**src/rtl/regfile_scoreboard.sv**
```systemverilog
`default_nettype none
// ============================================================================
// Module   : regfile_scoreboard
// Purpose  : Decode-stage register file with write-to-read bypass and a
//            per-register pending-write counter scoreboard that produces
//            the decode stall (RAW hazard and WAW counter back-pressure).
// Revision : 1.0 - initial release
// ============================================================================
module regfile_scoreboard #(
    parameter int DATA_W = 16,
    parameter int ADDR_W = 3,
    parameter int NUM_RD = 2,
    parameter int CNT_W  = 2
) (
    input  logic                       clk,
    input  logic                       rst,
    input  logic                       iss_valid,
    input  logic                       iss_wr_en,
    input  logic [ADDR_W-1:0]          iss_rd,
    input  logic [NUM_RD-1:0]          rd_use,
    input  logic [NUM_RD*ADDR_W-1:0]   rd_sel,
    output logic [NUM_RD*DATA_W-1:0]   rd_data,
    input  logic                       wb_en,
    input  logic [ADDR_W-1:0]          wb_sel,
    input  logic [DATA_W-1:0]          wb_data,
    input  logic                       squash_en,
    input  logic [ADDR_W-1:0]          squash_sel,
    output logic                       stall,
    output logic                       busy,
    output logic                       err
);

    localparam int                 NUM_REGS = 1 << ADDR_W;
    localparam logic [CNT_W-1:0]   PMAX     = '1;

    // Architectural storage and scoreboard state
    logic [DATA_W-1:0] regs    [NUM_REGS];
    logic [CNT_W-1:0]  pending [NUM_REGS];

    // Per-register next-state terms
    logic [CNT_W-1:0]  pend_nxt  [NUM_REGS];
    logic [NUM_REGS-1:0] uflow;
    logic [NUM_RD-1:0]   port_need;

    logic waw_full;
    logic accept;

    // ------------------------------------------------------------------
    // Read ports: writeback data bypasses the array on a select match,
    // independent of whether the operand is actually used.  A port needs
    // to stall when its register still has a writer outstanding after
    // accounting for a writeback landing this very cycle.
    // ------------------------------------------------------------------
    generate
        for (genvar i = 0; i < NUM_RD; i++) begin : g_rd
            logic [ADDR_W-1:0] sel;
            logic              hit;

            assign sel = rd_sel[i*ADDR_W +: ADDR_W];
            assign hit = wb_en && (wb_sel == sel);
            assign rd_data[i*DATA_W +: DATA_W] = hit ? wb_data : regs[sel];
            assign port_need[i] = rd_use[i] && (pending[sel] > CNT_W'(hit));
        end
    endgenerate

    // A counter already at its ceiling cannot take another writer; uses
    // the registered count so a same-cycle writeback does not release it.
    assign waw_full = iss_wr_en && (pending[iss_rd] == PMAX);
    assign stall    = iss_valid && ((|port_need) || waw_full);
    assign accept   = iss_valid && !stall;

    // ------------------------------------------------------------------
    // Counter arithmetic: +1 for an accepted writer, -1 each for a
    // writeback and a squash.  Going below zero clamps and flags error.
    // Overflow is impossible because a writer to a full counter stalls.
    // ------------------------------------------------------------------
    generate
        for (genvar r = 0; r < NUM_REGS; r++) begin : g_cnt
            logic           inc;
            logic [1:0]     dec;
            logic [CNT_W:0] sum;
            logic [CNT_W:0] diff;

            assign inc  = accept && iss_wr_en && (iss_rd == ADDR_W'(r));
            assign dec  = {1'b0, wb_en && (wb_sel == ADDR_W'(r))}
                        + {1'b0, squash_en && (squash_sel == ADDR_W'(r))};
            assign sum  = {1'b0, pending[r]} + {{CNT_W{1'b0}}, inc};
            assign diff = sum - (CNT_W+1)'(dec);
            assign uflow[r]    = ((CNT_W+1)'(dec) > sum);
            assign pend_nxt[r] = uflow[r] ? '0 : diff[CNT_W-1:0];
        end
    endgenerate

    // Register array write from the writeback port
    always_ff @(posedge clk or negedge rst) begin
        if (!rst) begin
            for (int r = 0; r < NUM_REGS; r++) begin
                regs[r] <= '0;
            end
        end else if (wb_en) begin
            regs[wb_sel] <= wb_data;
        end
    end

    // Pending-write counters
    always_ff @(posedge clk or negedge rst) begin
        if (!rst) begin
            for (int r = 0; r < NUM_REGS; r++) begin
                pending[r] <= '0;
            end
        end else begin
            for (int r = 0; r < NUM_REGS; r++) begin
                pending[r] <= pend_nxt[r];
            end
        end
    end

    // Sticky underflow error
    always_ff @(posedge clk or negedge rst) begin
        if (!rst) begin
            err <= 1'b0;
        end else if (|uflow) begin
            err <= 1'b1;
        end
    end

    // Any outstanding writer, from registered state only
    always_comb begin
        busy = 1'b0;
        for (int r = 0; r < NUM_REGS; r++) begin
            busy = busy | (pending[r] != '0);
        end
    end

endmodule
`default_nettype wire
```
**config.mk**
```make
export PLATFORM = ihp-sg13g2
export DESIGN_NAME = regfile_scoreboard
export DESIGN_NICKNAME = d
export VERILOG_FILES = /design/src/rtl/regfile_scoreboard.sv
export SDC_FILE = /design/constraint.sdc
export NUM_CORES = 1
export LEC_CHECK = 0
export BUFFER_PORTS_ARGS = -buffer_cell sg13g2_buf_2
export CORE_MARGIN = 20
export CORE_UTILIZATION = 41
export CTS_CLUSTER_SIZE = 5
export DETAILED_ROUTE_END_ITERATION = 12
export GPL_TIMING_DRIVEN = 1
export SYNTH_ARGS = -nofsm -noshare
export SYNTH_HDL_FRONTEND = slang
export SYNTH_SLANG_ARGS = --single-unit
```
**constraint.sdc**
```tcl
create_clock -name clk -period 1.33 [get_ports clk]
set_input_delay 0.1995 -clock clk [delete_from_list [all_inputs] [get_ports clk]]
set_output_delay 0.1995 -clock clk [all_outputs]
set_load 0.02 [all_outputs]
```
# Yosys cells after proc, flatten, opt, wreduce, memory -nomap -nowiden
# Index checks and enable logic that the tools add are counted.
totals:
  out_inout_bits: 35
  reg_bits: 145
classes:
  mux: 28
  addsub: 24
  magnitude_cmp: 15
  eq_ne: 24
  n_reduce_logical: 48
  bitwise: 11
op_table:
  columns: ["operator", "count"]
  rows:
  - ["128-bit bitwise mux", 1]
  - ["16-bit two-way mux", 7]
  - ["16-bit binary-select mux with 3-bit select", 2]
  - ["16-bit demux with 3-bit select", 1]
  - ["3-bit equality test (second input constant)", 12]
  - ["1-bit logical AND", 33]
  - ["2-bit two-way mux", 14]
  - ["2-bit by 1-bit adder with 3-bit output", 8]
  - ["2-bit by 3-bit greater-than comparator with 1-bit output", 8]
  - ["2-bit binary-select mux with 3-bit select", 3]
  - ["3-bit by 2-bit equality test with 1-bit output (second input constant)", 6]
  - ["1-bit by 1-bit adder with 2-bit output", 8]
  - ["4-bit >= comparator (second input constant)", 4]
  - ["3-bit NOT with 4-bit output", 4]
  - ["2-bit nonzero test", 8]
  - ["2-bit subtractor", 8]
  - ["3-bit by 1-bit equality test with 1-bit output (second input constant)", 3]
  - ["3-bit zero test", 3]
  - ["8-bit OR reduction", 1]
  - ["1-bit bitwise OR", 7]
  - ["3-bit equality test", 2]
  - ["2-bit by 1-bit greater-than comparator with 1-bit output", 2]
  - ["4-bit by 1-bit < comparator with 1-bit output (second input constant)", 1]
  - ["2-bit equality test (second input constant)", 1]
  - ["other kinds (3)", 3]

# Depth between registers and ports, before layout
# Gate-level depths: netlist of the first run.
logic_depth:
  depth_word: 16
  depth_mapped: 10

# Worst setup path before layout of the first run
# Ideal clock, no wire load.
synth_path:
  path_kind: "input to register"
  from: "in iss_rd[1]"
  to: "reg err"
  slack_ns: -0.112
  setup_time_ns: 0.124
  n_path_buf: 2
  arrival_ns: 1.318
  t_required_ns: 1.206
  path_stages: 9
  cell_sequence: "buf_4 > nand3b_1 > or2_1 > buf_2 > o21ai_1 > nand4_1 > or4_1 > or4_1 > or4_1"
synth_between:
  elab_chain_len: 15
  word_cells_on_any_way: 44
  cone_classes: "8 x add/sub; 8 x order compare; 8 x eq/ne; 3 x mux; 1 x bitwise; 16 x reduce/logical"
synth_lines:
  columns: ["item", "line_no", "rtl"]
  rows:
  - ["from (decl)", "19", "input logic [ADDR_W-1:0] iss_rd,"]
  - ["3-bit NOT with 4-bit output (not written as such)", "68", "assign waw_full = iss_wr_en && (pending[iss_rd] == PMAX);"]
  - ["2-bit binary-select mux with 3-bit select", "68", null]
  - ["2-bit two-way mux (not written as such) (2 in a row)", "68", null]
  - ["2-bit equality test", "68", null]
  - ["1-bit logical AND", "68", null]
  - ["1-bit logical OR", "69", "assign stall = iss_valid && ((|port_need) || waw_full);"]
  - ["1-bit logical AND", "69", null]
  - ["1-bit zero test", "70", "assign accept = iss_valid && !stall;"]
  - ["1-bit logical AND", "70", null]
  - ["1-bit logical AND (2 in a row)", "84", "assign inc = accept && iss_wr_en && (iss_rd == ADDR_W'(r));"]
  - ["2-bit by 1-bit adder with 3-bit output", "87", "assign sum = {1'b0, pending[r]} + {{CNT_W{1'b0}}, inc};"]
  - ["2-bit by 3-bit greater-than comparator with 1-bit output", "89", "assign uflow[r] = ((CNT_W+1)'(dec) > sum);"]
  - ["8-bit OR reduction (*)", "122", "end else if (|uflow) begin"]
  - ["to (signal assigned)", "121", "err <= 1'b0;"]
  - ["to (signal assigned)", "123", "err <= 1'b1;"]
  - ["to (decl)", "30", "output logic err"]
# Every way passes the cells marked *; elsewhere a longest branch is shown, timed or not. The select of a mux whose other input is x is not followed.
# A chain may end at the register's enable or synchronous reset.

# Worst setup path after layout of the first run
layout_path:
  from: "reg pending[13] in the netlist's numbering"
  to: "out stall"
layout_between:
  elab_chain_len: 8
  word_cells_on_any_way: 18
  cone_classes: "2 x order compare; 1 x eq/ne; 9 x mux; 6 x reduce/logical"
layout_lines:
  columns: ["item", "line_no", "rtl"]
  rows:
  - ["from (decl)", "38", "logic [CNT_W-1:0] pending [NUM_REGS];"]
  - ["from (signal, indexed assignment)", "113", "pending[r] <= pend_nxt[r];"]
  - ["2-bit binary-select mux with 3-bit select", "62", "assign port_need[i] = rd_use[i] && (pending[sel] > CNT_W'(hit));"]
  - ["2-bit two-way mux (not written as such) (2 in a row)", "62", null]
  - ["2-bit by 1-bit greater-than comparator with 1-bit output", "62", null]
  - ["1-bit logical AND", "62", null]
  - ["2-bit OR reduction", "69", null]
  - ["1-bit logical OR (*)", "69", null]
  - ["1-bit logical AND (*)", "69", null]
  - ["to (decl)", "28", "output logic stall,"]
# Marked as above.

==> results of run 1 <==
[registers in the layout, summed over array words and instances, names as in the netlist]
signal	count
regs	128
err	1
pending	16
[area by class of cell]
cell class	count	area, um^2	area share [%]
timing repair buffer	381	4541	19.67
clock inverter	15	81.65	0.3537
multi-input combinational	618	9642	41.76
clock buffer	49	1504	6.515
inverter	16	88.91	0.3851
sequential	145	7229	31.31
[what timing repair did]
item,in CTS,in global routing
setup buffers,29,36
hold buffers,0,0
pin swaps,33,55
endpoints found under the setup margin,51,51
gates resized for setup,204,144
[Yosys cell counts, drive strengths merged, types with 16 or more instances]
cell | number | area (um^2)
dfrbpq | 145 | 7103
mux2 | 137 | 2486
buf | 103 | 1029
a21oi | 90 | 838.3
mux4 | 73 | 2781
nor2 | 63 | 457.2
nor2b | 44 | 399.2
nand2 | 41 | 297.6
nand3 | 27 | 244.9
o21ai | 22 | 199.6
nand4 | 17 | 185.1
inv | 16 | 88.91
[logic make-up (layout without fill, tap and decap cells)]
kind of cell              Yosys count  after routing
muxes                             210            210
AOI/OAI and AO/OA                 127            127
buffers and inverters             119            461
DFF                               145            145
and+or+nand+nor                   264            264
xor gates and xnor gates           17             17
[per-stage QoR]
step / setup WS, ns / instance area [um^2] / hold WS [ns] / total power [W]
2_1_floorplan: -0.08557 / 17440 / 0.2965 / 0.01018
3_3_place_gp: -0.3099 / 19060 / 0.3185 / 0.01116
3_5_place_dp: -0.3355 / 19060 / 0.3229 / 0.01123
4_1_cts: -0.3223 / 22000 / 0.01756 / 0.01703
5_1_grt: -0.4448 / 23090 / 0.007892 / 0.01831
6_report: -0.3143 / 23090 / 0.05740 / 0.01770
[worst paths after layout]
check,endpoint,start,depth (start not counted)
min,regs[90]$_DFFE_PN0P_,wb_data[10],2
max in group asynchronous,regs[68]$_DFFE_PN0P_,rst,3
max reg2reg,pending[5]$_DFF_PN0_,pending[3]$_DFF_PN0_,15
min in group asynchronous,regs[9]$_DFFE_PN0P_,rst,1
max,stall,pending[13]$_DFF_PN0_,9
min reg2reg,regs[100]$_DFFE_PN0P_,regs[100]$_DFFE_PN0P_,1
[critical path: cells and delay by family (launching register included)]
kind / cells / cell delay (ns)
buffers and inverters: 3 / 0.28
DFF: 1 / 0.20
muxes: 2 / 0.36
and+or+nand+nor: 4 / 0.22
[where the power goes]
part           internal [W]  switching [W]  total, W
sequential          0.00732       0.000598   0.00792
combinational       0.00269        0.00186   0.00455
clock               0.00360        0.00163   0.00523
total                0.0136        0.00409    0.0177
[cells in the final DEF (no fill, tap or decap), types with 39 or more instances in the layout]
cell type | Yosys | layout
a21oi_2 | 4 | 60
mux4_1 | 73 | 73
mux2_1 | 137 | 137
dfrbpq_2 | 0 | 69
nand2_1 | 41 | 39
buf_2 | 22 | 79
buf_1 | 59 | 205
buf_8 | 9 | 98
nor2_1 | 63 | 51
dfrbpq_1 | 145 | 76
[per-layer routing]
layer	GRT usage (%)	vias to the layer above	routed length, um
Metal1	-	4056	-
Metal2	21.51	3848	22110
Metal3	13.64	213	17320
Metal4	0.1223	7	1195
Metal5	0	-	38
==> flow_summary.json, run 1 <==
{
  "routed_wl_um": 40660,
  "yosys.area_share.xor_xnor_pct": 1.423,
  "worst-path-max-fanout": 3,
  "grt_pass1_wl_um": 60050,
  "yosys.cell_types.count": 35,
  "drv_fanout": 1,
  "start_kind": "flop",
  "outcome": "finished, violations left",
  "final-max-slew-violation-count": 0,
  "drt-pass1-iter-count": 4,
  "drive_above_1_share_pct": 33.74,
  "synth_mux_area_share_pct": 30.38,
  "cp_common_cell": "buf_8",
  "rsz0062_at_grt": "yes",
  "htreeDepth": 5,
  "max_cap_viol_count": 0,
  "fin_crit_sh_pct": 123.6,
  "synthSimpleGateAreaFrac_pct": 13.83,
  "fillers": 2086,
  "synth_nets": 921,
  "vdd_drop_max_uv": 9624,
  "post-route-util_pct": 56.09,
  "clockBufferDepth": 3,
  "period_minus_slack_ns": 1.644,
  "nets": 1250,
  "layoutNonFillerInstCount": 1224,
  "hpwl_um": 29480,
  "setup_viol": 21,
  "synth-seq-cells": 145,
  "diodes": 0,
  "port_buffers": 73,
  "coreArea_um2": 41160,
  "worstSetupPathType": "reg2out",
  "r2r_setup_slack_ns": -0.28,
  "std_cell_rows": 53,
  "numCtsBuffers": 49,
  "syn-cell-area_um2": 17340,
  "wire_per_inst_um": 33.22,
  "cts_tree": "done",
  "violations": "fanout limit, setup timing",
  "p_leak_nw": 1345,
  "synthCells": 882,
  "drc_errors": 0,
  "start_util_pct": 42.13,
  "gp_congestion": 0.5390,
  "grt_usage_pct": 8.609,
  "clk_pin_slew_ns": 0.02,
  "die_y_um": 245.7,
  "fin_ws_ns": -0.3143,
  "postRouteAntennaNets": 0,
  "syn_area_per_cell_um2": 19.66,
  "grt_max_degree": 17,
  "grt_overflow": 0,
  "worstMarginPinSlew_ns": 0.2745,
  "crit_path_max_incr_delay_ns": 0.22,
  "yosysWarnings": 1,
  "slew_headroom_pct": 89.05,
  "ys_seq_area_share_pct": 40.97,
  "ys.flop_type": "dfrbpq_1",
  "synth_compound_area_share_pct": 6.956,
  "drt_iter0_markers": 489,
  "via_count": 8124,
  "synth_comb_area_leader": "multiplexers",
  "min_path_type": "in2reg",
  "clk_latency_ns": 0.39,
  "hold_violations": 0,
  "dieArea_um2": 60350,
  "area_growth_syn_to_layout_pct": 33.14,
  "grt_pass1_vias": 8236,
  "worstPathRequired_ns": 1.13,
  "skew_ns": 0.02145,
  "root_buffer": "buf_8",
  "setup-tns-final_ns": -4.576,
  "crit_chain": "buf_8, nand2_2, mux2_1, mux4_1, nor2_2, buf_8, nor3_2, nor2b_1, buf_2",
  "tapCellCount": 0,
  "critical_path_arrival_ns": 1.44,
  "cp-end-kind": "primary output",
  "power_density_nw_per_um2": 766.8,
  "cts_sinks": 145,
  "post-place-cells": 1102,
  "viasPerCell": 6.637,
  "max_freq_mhz": 608.2,
  "slowest_stage": "mux4_1",
  "ios": 74,
  "dieWidth_um": 245.7,
  "antenna_found_initial": 0
}
Note: power is estimated with default switching activity, not from simulation.
==> run 2, diff against run 1 <==
--- a/config.mk
+++ b/config.mk
@@ -11,6 +11,7 @@
 export CTS_CLUSTER_SIZE = 5
 export DETAILED_ROUTE_END_ITERATION = 12
 export GPL_TIMING_DRIVEN = 1
+export SETUP_SLACK_MARGIN = 0.05
 export SYNTH_ARGS = -nofsm -noshare
 export SYNTH_HDL_FRONTEND = slang
 export SYNTH_SLANG_ARGS = --single-unit
==> run 2 against run 1 <==
Against the previous run: the flow still finishes with violations (fanout limit, setup timing); clock skew down 0.015 ns; non-clock buffer count unchanged; largest power group unchanged; clock-buffer cell count unchanged; setup slack better by 0.028 ns; global-route usage up 0.16 points; register-to-register slack better by 0.06 ns; die area unchanged; hold slack better by 0.13 ns; sequential share of layout area up 0.096 points.
==> flow_summary.json, run 2 (synthesis results as in run 1) <==
{
  "max_freq_mhz": 618.5,
  "clockBufferDepth": 3,
  "clk_latency_ns": 0.37,
  "area_growth_syn_to_layout_pct": 32.73,
  "antenna_found_initial": 0,
  "fin_area_um2": 23020,
  "worstMarginPinSlew_ns": 0.3251,
  "port_buffers": 73,
  "numCtsBuffers": 49,
  "dr_wl_metal3_um": 17620,
  "critical_path_arrival_ns": 1.42,
  "ios": 74,
  "largest-register": "regs",
  "drt-pass1-iter-count": 5,
  "root_buffer": "buf_8",
  "outcome": "finished, violations left",
  "placed_area_um2": 19150,
  "dr_wl_metal4_um": 1131,
  "min_path_type": "in2async",
  "gp_congestion": 0.5258,
  "grt_overflow": 0,
  "p_total_w": 0.01756,
  "postCtsHoldBufs": 0,
  "start_kind": "flop",
  "std_cell_rows": 53,
  "routed_wl_um": 41000,
  "wl_metal2_um": 22250,
  "crit_path_max_incr_delay_ns": 0.21,
  "diodes": 0,
  "period_minus_slack_ns": 1.617,
  "drt_iter0_markers": 429,
  "cts_tree": "done",
  "drv_fanout": 1,
  "final_cell_mix": "199 x buf_1, 137 x mux2_1, 95 x buf_8",
  "cp.buffers_inverters": 3,
  "skew_ns": 0.006313,
  "viasPerCell": 6.618,
  "dieArea_um2": 60350,
  "rsz0062_at_grt": "yes",
  "crit_family": "simple AND/OR/NAND/NOR gates",
  "clk_pin_slew_ns": 0.03,
  "worst-path-max-fanout": 5,
  "reg.largest.list": "regs x128, pending x16, err x1",
  "mostFrequentLayoutCell": "buf_1",
  "p_leak_nw": 1350,
  "largest_register_ffs": 128,
  "cts_sinks": 145,
  "worstSetupPathType": "reg2out",
  "dieWidth_um": 245.7,
  "cp-end-kind": "primary output",
  "fin_ws_ns": -0.2867,
  "hold_violations": 0,
  "setup-tns-final_ns": -3.743,
  "grt_pass1_wl_um": 61190,
  "layoutNonFillerInstCount": 1224,
  "vdd_drop_max_uv": 17150,
  "post-place-ws_ns": -0.3552,
  "fin_crit_sh_pct": 121.6,
  "grt_max_degree": 17,
  "slew_headroom_pct": 87.03,
  "drc_errors": 0,
  "nets": 1250,
  "post-place-cells": 1112,
  "drive_above_1_share_pct": 34.48,
  "grt_usage_pct": 8.772,
  "slowest_stage": "dfrbpq_2",
  "tapCellCount": 0,
  "hpwl_um": 29140,
  "coreArea_um2": 41160,
  "setup_viol": 27,
  "power_density_nw_per_um2": 762.9,
  "start_util_pct": 42.13,
  "via_count": 8101,
  "postRouteAntennaNets": 0,
  "die_y_um": 245.7,
  "final-max-slew-violation-count": 0,
  "htreeDepth": 5,
  "crit_chain": "buf_1, mux4_1, nand2b_1, a21oi_2, nor3_2, nor3_2, buf_1, nor2b_1, buf_2",
  "worstPathRequired_ns": 1.13,
  "wire_per_inst_um": 33.49,
  "violations": "fanout limit, setup timing",
  "max_cap_viol_count": 0,
  "grt_pass1_vias": 8304
}
run 2: cell types whose count changed in the layout (fill, tap and decap cells not counted), moves of 3 or more:
cell and change:
nor2b_1 +5, buf_2 +9, nor2_2 +14, a21oi_2 -5, buf_8 -3, nor2b_2 -5, nor2_1 -14, buf_1 -6
a21oi_1 +5
run 2: timing repair:
item,in CTS,in global routing
pin swaps,41,24
setup endpoints to repair,51,51
setup buffers,41,9
resized for setup,236,103
endpoints found under the hold margin,0,0
run 2: metrics by stage:
stage / hold WS (ns) / util, %
6_report: 0.1900 / 55.92
5_1_grt: 0.1850 / 55.92
4_1_cts: 0.1774 / 54.25
3_5_place_dp: 0.3218 / 46.53
3_3_place_gp: 0.3192 / 46.53
2_1_floorplan: 0.2965 / -
run 2: worst paths after layout:
path / from / end / slack [ns] / cells past startpoint
max: pending[9]$_DFF_PN0_ / stall / -0.29 / 9
min: rst / regs[116]$_DFFE_PN0P_ / 0.19 / 2
max reg2reg: pending[9]$_DFF_PN0_ / pending[0]$_DFF_PN0_ / -0.22 / 11
min reg2reg: regs[60]$_DFFE_PN0P_ / regs[60]$_DFFE_PN0P_ / 0.33 / 1
max in group asynchronous: rst / regs[19]$_DFFE_PN0P_ / 0.76 / 3
min in group clk: wb_data[2] / regs[98]$_DFFE_PN0P_ / 0.22 / 3
run 2: power breakdown:
part	switching, W	total (W)	internal, W
clock network	0.00163	0.00522	0.00360
registers	0.000582	0.00790	0.00732
logic	0.00184	0.00443	0.00258
total	0.00405	0.0176	0.0135
run 2: routing by layer:
layer	up-vias	track usage, %	share of wire [%]
Metal5	-	0	0
Metal1	4076	-	-
Metal2	3863	22.22	54
Metal4	0	0.1510	2.8
Metal3	162	13.64	43
run 2: area by class of cell:
| cell class | count | area (um^2) |
|---|---|---|
| fill | 2085 | 18140 |
| multi-input combinational | 618 | 9634 |
| sequential | 145 | 7229 |
| timing repair buffer | 381 | 4478 |
| clock buffer | 49 | 1504 |
| inverter | 16 | 88.91 |
| clock inverter | 15 | 81.65 |
